### src/rtl/lcd_hd44780_responder_pkg.sv
// Shared definitions for the HD44780 panel-side responder.
// Holds the FSM state encoding, init nibble constants and timing defaults.
package lcd_hd44780_responder_pkg;

    typedef enum logic [2:0] {
        ST_POWERUP  = 3'd0,
        ST_INIT2    = 3'd1,
        ST_INIT3    = 3'd2,
        ST_INIT4    = 3'd3,
        ST_READY_HI = 3'd4,
        ST_READY_LO = 3'd5
    } state_t;

    localparam logic [3:0] INIT_NIB_A    = 4'h3;
    localparam logic [3:0] INIT_NIB_LAST = 4'h2;
    localparam logic [7:0] CLEAR_CMD     = 8'h01;

    localparam int DEF_CNT_W       = 20;
    localparam int DEF_T_POWERUP   = 750000;
    localparam int DEF_T_GAP1      = 205000;
    localparam int DEF_T_GAP2      = 5000;
    localparam int DEF_T_GAP3      = 2000;
    localparam int DEF_T_EHIGH_MIN = 12;
    localparam int DEF_T_NIB       = 50;
    localparam int DEF_T_CMD       = 2000;
    localparam int DEF_T_CLEAR     = 82000;

    // Wake-up sequence is 3,3,3 then 2 to switch the panel into 4-bit mode.
    function automatic logic [3:0] init_nibble(input state_t s);
        return (s == ST_INIT4) ? INIT_NIB_LAST : INIT_NIB_A;
    endfunction

endpackage

### src/rtl/lcd_hd44780_responder_e_sampler.sv
// LCD_E edge detector with E-low gap and E-high width counters.
// Captures rs/rw on the rising edge so they stay valid through the fall.
module lcd_hd44780_responder_e_sampler #(
    parameter int CNT_W       = 20,
    parameter int T_EHIGH_MIN = 12
) (
    input  logic             clk,
    input  logic             reset,
    input  logic             lcd_e,
    input  logic             lcd_rs,
    input  logic             lcd_rw,
    output logic             rise,
    output logic             fall,
    output logic [CNT_W-1:0] gap,
    output logic             short_pulse,
    output logic             rs,
    output logic             rw
);

    localparam logic [CNT_W-1:0] CNT_MAX   = '1;
    localparam logic [CNT_W-1:0] EHIGH_MIN = CNT_W'(T_EHIGH_MIN);

    logic             e_q;
    logic [CNT_W-1:0] hi_cnt;

    assign rise        = lcd_e & ~e_q;
    assign fall        = ~lcd_e & e_q;
    assign short_pulse = fall && (hi_cnt < EHIGH_MIN);

    // hi_cnt ends up equal to the number of cycles lcd_e was sampled high.
    always_ff @(posedge clk) begin
        if (reset) begin
            e_q    <= 1'b0;
            gap    <= '0;
            hi_cnt <= '0;
            rs     <= 1'b0;
            rw     <= 1'b0;
        end else begin
            e_q <= lcd_e;
            if (fall)
                gap <= '0;
            else if (gap != CNT_MAX)
                gap <= gap + CNT_W'(1);
            if (rise) begin
                hi_cnt <= CNT_W'(1);
                rs     <= lcd_rs;
                rw     <= lcd_rw;
            end else if (e_q && lcd_e && hi_cnt != CNT_MAX) begin
                hi_cnt <= hi_cnt + CNT_W'(1);
            end
        end
    end

endmodule

### src/rtl/lcd_hd44780_responder.sv
// Panel-side HD44780 model: checks init sequence and bus timing on the 4-bit bus,
// then reassembles nibble pairs into bytes and models the controller busy window.
module lcd_hd44780_responder
    import lcd_hd44780_responder_pkg::*;
#(
    parameter int CNT_W       = DEF_CNT_W,
    parameter int T_POWERUP   = DEF_T_POWERUP,
    parameter int T_GAP1      = DEF_T_GAP1,
    parameter int T_GAP2      = DEF_T_GAP2,
    parameter int T_GAP3      = DEF_T_GAP3,
    parameter int T_EHIGH_MIN = DEF_T_EHIGH_MIN,
    parameter int T_NIB       = DEF_T_NIB,
    parameter int T_CMD       = DEF_T_CMD,
    parameter int T_CLEAR     = DEF_T_CLEAR
) (
    input  logic       clk,
    input  logic       reset,
    input  logic       lcd_e,
    input  logic       lcd_rs,
    input  logic       lcd_rw,
    input  logic [3:0] sf_d,
    output logic       init_done,
    output logic       byte_valid,
    output logic [7:0] byte_data,
    output logic       byte_rs,
    output logic       busy,
    output logic       err_timing,
    output logic       err_seq,
    output logic [2:0] fsm_state
);

    localparam logic [CNT_W-1:0] LEN_CMD   = CNT_W'(T_CMD);
    localparam logic [CNT_W-1:0] LEN_CLEAR = CNT_W'(T_CLEAR);

    logic             rise, fall, short_pulse, rs_cap, rw_cap;
    logic [CNT_W-1:0] gap, min_gap, busy_cnt;
    state_t           state_q, state_d;
    logic             timing_hit, seq_hit, latch_hi, emit_byte, init_accept;
    logic [3:0]       hi_q;
    logic             rs_hi_q;

    lcd_hd44780_responder_e_sampler #(
        .CNT_W      (CNT_W),
        .T_EHIGH_MIN(T_EHIGH_MIN)
    ) u_sampler (
        .clk        (clk),
        .reset      (reset),
        .lcd_e      (lcd_e),
        .lcd_rs     (lcd_rs),
        .lcd_rw     (lcd_rw),
        .rise       (rise),
        .fall       (fall),
        .gap        (gap),
        .short_pulse(short_pulse),
        .rs         (rs_cap),
        .rw         (rw_cap)
    );

    assign busy      = (busy_cnt != '0);
    assign fsm_state = state_q;

    always_comb begin
        min_gap = '0;
        case (state_q)
            ST_POWERUP:  min_gap = CNT_W'(T_POWERUP);
            ST_INIT2:    min_gap = CNT_W'(T_GAP1);
            ST_INIT3:    min_gap = CNT_W'(T_GAP2);
            ST_INIT4:    min_gap = CNT_W'(T_GAP3);
            ST_READY_LO: min_gap = CNT_W'(T_NIB);
            default:     min_gap = '0;
        endcase
    end

    always_ff @(posedge clk) begin
        if (reset) state_q <= ST_POWERUP;
        else       state_q <= state_d;
    end

    // A read pulse is flagged at its rise and then ignored, including its fall.
    always_comb begin
        state_d     = state_q;
        timing_hit  = 1'b0;
        seq_hit     = 1'b0;
        latch_hi    = 1'b0;
        emit_byte   = 1'b0;
        init_accept = 1'b0;
        if (rise) begin
            if (lcd_rw) begin
                seq_hit = 1'b1;
            end else begin
                if (gap < min_gap) timing_hit = 1'b1;
                if (state_q == ST_READY_HI && busy) timing_hit = 1'b1;
            end
        end
        if (fall && !rw_cap) begin
            if (short_pulse) timing_hit = 1'b1;
            case (state_q)
                ST_POWERUP, ST_INIT2, ST_INIT3, ST_INIT4: begin
                    if (sf_d == init_nibble(state_q)) begin
                        case (state_q)
                            ST_POWERUP: state_d = ST_INIT2;
                            ST_INIT2:   state_d = ST_INIT3;
                            ST_INIT3:   state_d = ST_INIT4;
                            default: begin
                                state_d     = ST_READY_HI;
                                init_accept = 1'b1;
                            end
                        endcase
                    end else begin
                        seq_hit = 1'b1;
                    end
                end
                ST_READY_HI: begin
                    latch_hi = 1'b1;
                    state_d  = ST_READY_LO;
                end
                ST_READY_LO: begin
                    emit_byte = 1'b1;
                    if (busy) timing_hit = 1'b1;
                    state_d = ST_READY_HI;
                end
                default: state_d = ST_POWERUP;
            endcase
        end
    end

    // byte_valid is a one-cycle pulse; byte_data/byte_rs hold until the next one.
    always_ff @(posedge clk) begin
        if (reset) begin
            init_done  <= 1'b0;
            byte_valid <= 1'b0;
            byte_data  <= 8'h00;
            byte_rs    <= 1'b0;
            hi_q       <= 4'h0;
            rs_hi_q    <= 1'b0;
            busy_cnt   <= '0;
            err_timing <= 1'b0;
            err_seq    <= 1'b0;
        end else begin
            byte_valid <= emit_byte;
            if (init_accept) init_done  <= 1'b1;
            if (timing_hit)  err_timing <= 1'b1;
            if (seq_hit)     err_seq    <= 1'b1;
            if (latch_hi) begin
                hi_q    <= sf_d;
                rs_hi_q <= rs_cap;
            end
            if (emit_byte) begin
                byte_data <= {hi_q, sf_d};
                byte_rs   <= rs_hi_q;
                busy_cnt  <= ({rs_hi_q, hi_q, sf_d} == {1'b0, CLEAR_CMD}) ? LEN_CLEAR : LEN_CMD;
            end else if (busy_cnt != '0) begin
                busy_cnt <= busy_cnt - CNT_W'(1);
            end
        end
    end

endmodule
### config.mk
export PLATFORM = asap7
export DESIGN_NAME = lcd_hd44780_responder
export DESIGN_NICKNAME = d
export VERILOG_FILES = /design/src/rtl/lcd_hd44780_responder_pkg.sv /design/src/rtl/lcd_hd44780_responder_e_sampler.sv /design/src/rtl/lcd_hd44780_responder.sv
export SDC_FILE = /design/constraint.sdc
export NUM_CORES = 1
export LEC_CHECK = 0
export BUFFER_PORTS_ARGS = -buffer_cell BUFx4_ASAP7_75t_R
export CAP_MARGIN = 10
export CELL_PAD_IN_SITES_DETAIL_PLACEMENT = 2
export CELL_PAD_IN_SITES_GLOBAL_PLACEMENT = 2
export CORE_UTILIZATION = 41
export CORNER = TC
export DETAILED_ROUTE_END_ITERATION = 10
export PLACE_DENSITY_LB_ADDON = 0.12
export SLEW_MARGIN = 40
export SYNTH_ARGS = -nofsm -noshare
export SYNTH_HDL_FRONTEND = slang
export SYNTH_SLANG_ARGS = --single-unit
### constraint.sdc
# times in ps, capacitances in fF
create_clock -name clk -period 425 [get_ports clk]
set_input_delay 85 -clock clk [delete_from_list [all_inputs] [get_ports clk]]
set_output_delay 85 -clock clk [all_outputs]
set_load 5 [all_outputs]
==> results.toml, run 1 <==
[cts]
insertion_delay_ps = 67
path_clk_slew_ps = 29
ctsResizeCount = 0
cts_sinks = 84
htree_levels = 3
cts_tree = "done"
cts_hold_buffers = 0
max-clock-path-buffers = 2
clock-root-buffer = "BUFx4"
post-cts-setup-buffers = 0
cts_buffers = 9

[place]
place_congestion = 0.539
io_buffers = 25
dp.cells = 573
dp_hpwl_um = 857

[synthesis]
synthTopCellsByArea = "DFFHQNx1 (39%), NAND2x1 (5.6%), AND3x1 (5.5%), OA211x2 (5.0%), XNOR2x2 (4.4%)"
ys_ff_latch = 84
yosys-top-cells-count = "DFFHQNx1 (84), NAND2x1 (40), AND3x1 (39)"
yosys_warnings = 1
synth.distinct_cells = 30
netlist_area_um2 = 62.4
syn_area_per_cell_um2 = 0.132
synth.most_common_cell = "DFFHQNx1"
syn_inst = 472
ys_seq_area_share_pct = 39.2
synth_ff_type = "DFFHQNx1"
async_flop_share_pct = 0
syn_nets = 481
yosys.area.top_type = "DFFHQNx1"
synth.top_cell.area_share_pct = 39.2

[status]
status = "finished, final reports clean"

[global_route]
grt_max_degree = 25
grt.overflow.total = 0
grt_usage_pct = 7.15
grt_pass1_wl_mm = 1.92
grt_pass1_vias = 4064

[min_path]
min_path_type = "in2reg"
min_from = "reset"

[routing]
ant_nets = 0
avgRoutedWirePerCell_um = 1.98
dr.pass1.iters = 3
via_per_inst = 6.99
first_iter_violations = 97
wirelength_mm = 1.17
drc = 0
dr_total_vias = 4117

[critical_path]
path_buf_inv = 1
cp.arrival_ps = 309
cpMaxStageDelayCell = "DFFHQNx1"
crit_required_ps = 340
slowest_delay_ps = 74
setup.worst_path.end_class = "output port"
path_class = "reg2out"
cp-startpoint = "busy_cnt[0]"
path_max_fanout = 9
crit-reg2reg-launch = "fsm_state[2]"
cpLargestDelayFamily = "simple AND/OR/NAND/NOR gates"
worstPathCellList = "NAND3x1 > NOR3x1 > NAND3x2 > BUFx4"
worst_setup_path_start_kind = "flop"

[sta]
setup_viol = 0
slew_viol_final = 0
slew_headroom_pct = 52.7
rsz0062_at_grt = "false"
setup_tns_ps = 0
hold_viol_final = 0
period_share_pct = 92.8
skew_ps = 5.64
period_minus_slack_ps = 394
tightestPinTransition_ps = 151
fmax_mhz = 2530

[die]
start_util_pct = 41.7
core_area_um2 = 150
die_h_um = 14.3
io_pins = 26
placementRows = 45
dieArea_um2 = 206
die_w_um = 14.3

[pwr]
p_per_area_nw_per_um2 = 9400
ir_worst_vdd_v = 0.00266
leakagePower_nw = 65.6

[final_layout]
fin_nets = 503
final_cells = 589
n_antenna_cell = 0
area_growth_pct = 9.57
drive_above_1_share_pct = 33.3

[flow_run]
maxCapViolCount = 0
area by class of cell:
class | instances | area, um^2
Clock buffer | 10 | 1.04
Clock inverter | 6 | 0.583
Fill cell | 956 | 81.2
Inverter | 36 | 1.57
Multi-Input combinational cell | 331 | 34.9
Sequential cell | 84 | 24.5
Tap cell | 90 | 2.62
Timing Repair Buffer | 32 | 3.16
kinds of logic after synthesis:
group,share of synthesized area [%]
flip-flops,39.2
AND/OR/NAND/NOR,29.5
AO/OA/AOI/OAI,19.3
buffers and inverters,5.02
XOR/XNOR,6.94
per-stage QoR:
stage / worst slack, ps / utilization, % / cell area, um^2 / hold slack (ps) / power [mW]
after detailed placement: 81.7 / 44.6 / 66.7 / 58.2 / 0.509
after global placement: 84.8 / 44.6 / 66.7 / 57.6 / 0.505
after floorplan: 106 / - / 62.4 / 54.2 / 0.487
after global routing: 12.9 / 45.7 / 68.4 / 37.0 / 0.666
after CTS: 6.98 / 45.6 / 68.3 / 39.2 / 0.644
final: 30.5 / 45.7 / 68.4 / 40.0 / 0.643
metal layers:
| metal | routed length [um] | track usage, % | up-vias |
|---|---|---|---|
| M6 | 0 | 0 | 0 |
| M4 | 34 | 1.75 | 25 |
| M2 | 536 | 16.6 | 2311 |
| M3 | 573 | 14.2 | 87 |
| M5 | 22 | 2.12 | 0 |
| M1 | - | - | 1694 |
| M7 | 0 | 0 | - |
cell usage in the layout, fill, tap and decap left out, types with 18 or more instances in the layout:
master / instances
OAI21x1: 18
OA211x2: 27
AO21x1: 20
AND2x2: 31
NAND2x1: 40
OR3x1: 18
INVx1: 36
AND3x1: 39
DFFHQNx1: 84
BUFx4: 34
power by group:
part / internal [mW] / switching [mW] / total, mW
Clock: 0.0508 / 0.0912 / 0.142
Sequential: 0.274 / 0.0245 / 0.299
Combinational: 0.110 / 0.0924 / 0.202
Total: 0.435 / 0.208 / 0.643
path summary, 6_finish.rpt:
kind	to	slack, ps	depth (start not counted)
hold reg to reg	u_sampler.hi_cnt[15]	57	1
setup reg to reg	busy_cnt[19]	80	5
hold / removal	fsm_state[0]	40	2
setup / recovery	busy	31	4
flip-flops by register name, indices dropped and copies added (netlist names):
| signal | count |
|---|---|
| busy_cnt | 20 |
| u_sampler.rs | 1 |
| byte_rs | 1 |
| byte_data | 8 |
| fsm_state | 3 |
| byte_valid | 1 |
| err_timing | 1 |
| u_sampler.rw | 1 |
| rs_hi_q | 1 |
| u_sampler.hi_cnt | 20 |
| u_sampler.gap | 20 |
| err_seq | 1 |
| hi_q | 4 |
| init_done | 1 |
| u_sampler.e_q | 1 |
No activity file was read; power rests on OpenSTA's default activity.
==> inputs of run 2 (changes only) <==
--- a/config.mk
+++ b/config.mk
@@ -5,13 +5,13 @@
 export SDC_FILE = /design/constraint.sdc
 export NUM_CORES = 1
 export LEC_CHECK = 0
-export BUFFER_PORTS_ARGS = -buffer_cell BUFx4_ASAP7_75t_R
 export CAP_MARGIN = 10
 export CELL_PAD_IN_SITES_DETAIL_PLACEMENT = 2
 export CELL_PAD_IN_SITES_GLOBAL_PLACEMENT = 2
-export CORE_UTILIZATION = 41
+export CORE_UTILIZATION = 43
 export CORNER = TC
 export DETAILED_ROUTE_END_ITERATION = 10
+export DONT_BUFFER_PORTS = 1
 export PLACE_DENSITY_LB_ADDON = 0.12
 export SLEW_MARGIN = 40
 export SYNTH_ARGS = -nofsm -noshare
==> run 2 against run 1 <==
Effect of this change: clock-buffer cell count increased by 3; largest power group unchanged; critical endpoint unchanged; largest cell class unchanged; via count decreased by 1.6%; die area decreased by 4.0%; highest routed layer unchanged; sequential cell count unchanged.
==> results.toml, run 2 (same netlist as run 1, synthesis figures left out) <==
[status]
status = "finished, final reports clean"

[cts]
post-cts-setup-buffers = 0
htree_levels = 3
insertion_delay_ps = 66
clock-root-buffer = "BUFx4"
path_clk_slew_ps = 28
cts_buffers = 9
cts_tree = "done"
cts_sinks = 84
cts_hold_buffers = 0
max-clock-path-buffers = 2

[critical_path]
cp.depth = 4
crit-reg2reg-launch = "fsm_state[2]"
worstPathCellList = "NAND3x1 > NOR3x1 > NAND3x2 > BUFx3"
crit_required_ps = 340
path_buf_inv = 1
path_class = "reg2out"
cpMaxStageDelayCell = "DFFHQNx1"
cpLargestDelayFamily = "simple AND/OR/NAND/NOR gates"
cp.arrival_ps = 310
worstRegToRegCells = 5
setup.worst_path.end_class = "output port"
r2r-end = "busy_cnt[19]"
r2r_slack_ps = 62
path_max_fanout = 15
slowest_delay_ps = 73
worst_setup_path_start_kind = "flop"

[final_layout]
final_cells = 561
fin_nets = 477
finish.instance_area_um2 = 66.4
n_antenna_cell = 0
area_growth_pct = 6.28
final_common_cell = "DFFHQNx1"
biggestRegsByFlops = "busy_cnt (20), u_sampler.gap (20), u_sampler.hi_cnt (20)"
drive_above_1_share_pct = 29.6
layout_common_cells = "DFFHQNx1 (84), NAND2x1 (40), AND3x1 (39), INVx1 (36), AND2x2 (31)"
fin_util_pct = 46.6

[die]
start_util_pct = 43.8
io_pins = 26
die_h_um = 14.0
core_area_um2 = 142
die_w_um = 14.0
placementRows = 44
dieArea_um2 = 197

[place]
place_congestion = 0.526
dp_hpwl_um = 833
io_buffers = 0
dp.cells = 545
place_ws_ps = 67.0
placed_cell_area_um2 = 64.0

[routing]
drc = 0
dr_wl_m4_um = 41
dr_total_vias = 4053
wirelength_mm = 1.15
avgRoutedWirePerCell_um = 2.04
ant_nets = 0
dr.pass1.iters = 2
wl_m3_um = 576
m2_length_um = 488
via_per_inst = 7.22
first_iter_violations = 107

[global_route]
grt_pass1_wl_mm = 1.92
grt.overflow.total = 0
grt_max_degree = 28
grt_usage_pct = 7.53
grt_pass1_vias = 4061

[pwr]
p_per_area_nw_per_um2 = 10000
p_comb_share_pct = 29.6
power_mw = 0.664
p_switching_mw = 0.201
sw_frac_of_total_pct = 30.2
seqPwrFrac_pct = 45.0
ir_worst_vdd_v = 0.00212
p_int_mw = 0.463
leakagePower_nw = 61.4
clockPowerShare_pct = 25.4

[sta]
fmax_mhz = 2530
period_minus_slack_ps = 395
slew_headroom_pct = 52.9
hold_viol_final = 0
rsz0062_at_grt = "false"
period_share_pct = 93.0
whs_ps = 7.83
setup_viol = 0
setup_tns_ps = 0
skew_ps = 4.81
slew_viol_final = 0
fin_ws_ps = 29.7
tightestPinTransition_ps = 151

[flow_run]
maxCapViolCount = 0

[min_path]
min_from = "reset"
min_path_cells = 1
min_path_type = "in2reg"
min_to = "u_sampler.hi_cnt[0]"
[run 2: cell count changes in the layout (fill, tap and decap cells not counted), sizes merged]
cell	change
BUF	-23
CKINVDC	+1
INV	-4
[run 2: area by class of cell]
type,count,area [um^2]
multi-input combinational,331,34.9
fill,867,76.1
clock inverter,3,0.467
tap,88,2.57
inverter,36,1.57
timing repair buffer,6,0.525
clock buffer,13,1.79
sequential,84,24.5
[run 2: layer usage]
layer  track usage (%)  vias up  share of wire, %
M4                1.58       27               3.6
M1                   -     1642                 -
M2                16.4     2296                43
M3                15.7       88                50
M7                   0        -                 0
M5                2.87        0               3.3
M6                   0        0                 0
[run 2: timing repair]
action,in CTS,in global routing
resized for setup,1,0
endpoints found under the hold margin,0,0
setup endpoints to repair,1,0
[run 2: worst max path at each step]
stage | start | end | slack (ps)
detailed placement | fsm_state[2] | busy_cnt[19] | 67
floorplan | u_sampler.hi_cnt[0] | u_sampler.hi_cnt[17] | 106
global route | busy_cnt[0] | busy | 13
global placement | fsm_state[2] | busy_cnt[19] | 72
CTS | busy_cnt[0] | busy | 26
finish | busy_cnt[0] | busy | 30
[run 2: power by group through the flow]
stage	Combinational, mW	Sequential [mW]	Clock (mW)
floorplan	0.181	0.306	0
global placement	0.190	0.309	0
detailed placement	0.193	0.309	0
CTS	0.198	0.299	0.171
global route	0.206	0.301	0.179
finish	0.197	0.299	0.168
[run 2: worst reg2reg max path: stages (launching register included)]
cell	delay, ps
DFFHQNx1	84
INVx1	66
AND5x1	55
BUFx3	43
NOR2x1	53
OA211x2	58
==> inputs of run 3 (changes only) <==
--- a/config.mk
+++ b/config.mk
@@ -5,10 +5,11 @@
 export SDC_FILE = /design/constraint.sdc
 export NUM_CORES = 1
 export LEC_CHECK = 0
+export ABC_AREA = 1
 export CAP_MARGIN = 10
 export CELL_PAD_IN_SITES_DETAIL_PLACEMENT = 2
 export CELL_PAD_IN_SITES_GLOBAL_PLACEMENT = 2
-export CORE_UTILIZATION = 43
+export CORE_UTILIZATION = 42
 export CORNER = TC
 export DETAILED_ROUTE_END_ITERATION = 10
 export DONT_BUFFER_PORTS = 1
==> run 3 against run 2 <==
Effect of this change: sequential share of layout area is 3.1 points lower; largest cell class unchanged; via count is 8.0% higher; utilization is 0.62 points lower; power is 4.3% higher; sequential cell count stayed put; critical endpoint unchanged; first-iteration DRC count is 44% lower; sequential power is 3% lower; final cell count is 16% higher; worst setup slack worse by 5.3 ps; non-clock buffer count is 1 lower; register-to-register slack hardly changed.
==> results.toml, run 3 <==
[status]
status = "finished, final reports clean"

[die]
start_util_pct = 43.4
placementRows = 46
io_pins = 26
dieArea_um2 = 218
die_w_um = 14.8
die_h_um = 14.8
core_area_um2 = 158

[synthesis]
synth.most_common_cell = "DFFHQNx1"
ys_ff_latch = 84
synth_comb_area_leader = "simple AND/OR/NAND/NOR gates"
synth.top_cell.area_share_pct = 35.8
yosys_warnings = 1
synth_ff_type = "DFFHQNx1"
syn_inst = 553
yosys-top-cells-count = "DFFHQNx1 (84), INVx1 (83), NAND2x1 (51)"
synthTopCellsByArea = "DFFHQNx1 (36%), NAND2x1 (6.5%), NOR2x1 (6.1%), INVx1 (5.3%), AOI21x1 (5.3%)"
synthXorXnorAreaFrac_pct = 3.05
async_flop_share_pct = 0
syn_nets = 562
synth-adder-area-share_pct = 0
synthSimpleGateAreaFrac_pct = 32.0
synth.distinct_cells = 36
netlist_area_um2 = 68.4
synth_compound_area_share_pct = 21.6
ys_seq_area_share_pct = 35.8
syn_area_per_cell_um2 = 0.124
yosys.area.top_type = "DFFHQNx1"

[pwr]
ir_worst_vdd_v = 0.00262
seqPwrFrac_pct = 41.8
p_per_area_nw_per_um2 = 9550
power_mw = 0.692
p_int_mw = 0.455
p_switching_mw = 0.238
p_comb_share_pct = 33.0
sw_frac_of_total_pct = 34.3
leakagePower_nw = 63.6
clockPowerShare_pct = 25.2

[global_route]
grt.overflow.total = 0
grt_pass1_wl_mm = 2.14
grt_pass1_vias = 4487
grt_max_degree = 21
grt_usage_pct = 7.75

[sta]
fmax_mhz = 2500
setup_tns_ps = 0
rsz0062_at_grt = "false"
period_share_pct = 94.2
hold_viol_final = 0
setup_viol = 0
slew_viol_final = 0
skew_ps = 4.03
fin_ws_ps = 24.5
tightestPinTransition_ps = 121
period_minus_slack_ps = 401
slew_headroom_pct = 62.2

[final_layout]
drive_above_1_share_pct = 20.1
fin_nets = 562
multi_input_area_um2 = 38.9
fillers = 999
area_growth_pct = 5.90
n_antenna_cell = 0
layout_common_cells = "DFFHQNx1 (84), INVx1 (83), NAND2x1 (51), NOR2x1 (48), AO21x1 (40)"
biggestRegsByFlops = "busy_cnt (20), u_sampler.gap (20), u_sampler.hi_cnt (20)"
final_common_cell = "DFFHQNx1"
register_area_um2 = 24.5

[place]
place_congestion = 0.524
dp_hpwl_mm = 1.01
place_ws_ps = 63.9
io_buffers = 0

[routing]
wirelength_mm = 1.29
drc = 0
first_iter_violations = 60
via_per_inst = 6.73
ant_nets = 0
dr.pass1.iters = 3
avgRoutedWirePerCell_um = 1.99
dr_total_vias = 4376

[critical_path]
path_common_cell = "NOR3x1"
path_buf_inv = 0
path_class = "reg2out"
worst_setup_path_start_kind = "flop"
setup.worst_path.end_class = "output port"
crit_required_ps = 340
slowest_delay_ps = 59
path_max_fanout = 7
cpMaxStageDelayCell = "DFFHQNx1"
worstPathCellList = "NAND2x1 > NOR2x2 > NAND3x2 > NOR3x1 > NAND3x1 > NOR3x1 > NAND2x2"
crit-reg2reg-launch = "u_sampler.hi_cnt[5]"
cp.arrival_ps = 316
cpLargestDelayFamily = "simple AND/OR/NAND/NOR gates"
cp-startpoint = "busy_cnt[0]"

[cts]
max-clock-path-buffers = 2
clock-root-buffer = "BUFx4"
cts_sinks = 84
path_clk_slew_ps = 27
htree_levels = 3
cts_buffers = 9
cts_tree = "done"
insertion_delay_ps = 65

[min_path]
min_from = "reset"
min_path_type = "in2reg"

[flow_run]
maxCapViolCount = 0
-- run 3: cell count changes in the layout (fill, tap and decap cells not counted), moves of 14 or more --
cell,before,now
NOR2x1,14,48
OA211x2,27,5
OR4x1,16,2
INVx1,36,83
XNOR2x2,17,2
AOI21x1,17,31
AO21x1,20,40
-- run 3: layout make-up --
type / count / share of cell area (%)
clock inverters: 3 / 0.362
multi-input cells: 367 / 53.7
flip-flops and latches: 84 / 33.8
clock buffers: 13 / 2.60
well taps: 92 / 3.70
repair buffers: 5 / 0.604
inverters: 86 / 5.25
-- run 3: per-stage QoR --
stage          hold slack, ps  utilization [%]  instances  instance area, um^2
6_report                 15.4             46.0        650                 72.4
5_1_grt                  9.41             46.0        650                 72.4
4_1_cts                  12.5             45.8        649                 72.2
3_5_place_dp             55.2             44.4        632                 70.0
3_3_place_gp             53.6             44.4        632                 70.0
2_1_floorplan            52.3                -        553                 68.4
-- run 3: power groups by stage --
stage                     sequential [mW]  clock, mW  combinational, mW
after floorplan                     0.299          0              0.206
after global placement              0.301          0              0.218
after detailed placement            0.302          0              0.222
after CTS                           0.290      0.177              0.226
after global routing                0.291      0.184              0.241
final                               0.290      0.174              0.228
-- run 3: per-layer routing --
metal	global-route usage (%)	routed length (um)	vias up	share of wire, %
M7	0	0	-	0
M6	0	0	0	0
M5	2.71	46	0	3.6
M4	1.84	55	32	4.3
M3	16.0	651	101	50
M2	17.1	541	2435	42
M1	-	-	1808	-
-- run 3: repair_timing --
item                       4_1_cts  5_1_grt
pin swaps                        1        1
setup endpoints to repair        1        1
hold buffers                     0        0
setup buffers                    1        1
gates resized for setup          0        1
-- run 3: cells by family (layout without fill, tap and decap cells) --
logic type                count (synthesis)  after routing
DFF                                      84             84
buffers and inverters                   102            107
and+or+nand+nor                         220            220
AOI/OAI and AO/OA                       134            134
xor gates and xnor gates                 13             13
-- run 3: worst register-to-register path: stages (launching register included) --
cell,delay [ps]
DFFHQNx1,71
NOR2x1,26
AND3x1,35
AND3x2,42
NAND2x2,16
NOR2x1,17
AOI21x1,42
INVx1,52
OA21x2,34
AND2x2,19
-- run 3: final timing paths --
kind | slack [ps] | endpoint | cells after the start
setup / recovery | 24 | busy | 7
hold / removal | 15 | u_sampler.e_q | 1
setup reg to reg | 61 | u_sampler.hi_cnt[12] | 9
hold reg to reg | 54 | u_sampler.hi_cnt[3] | 1
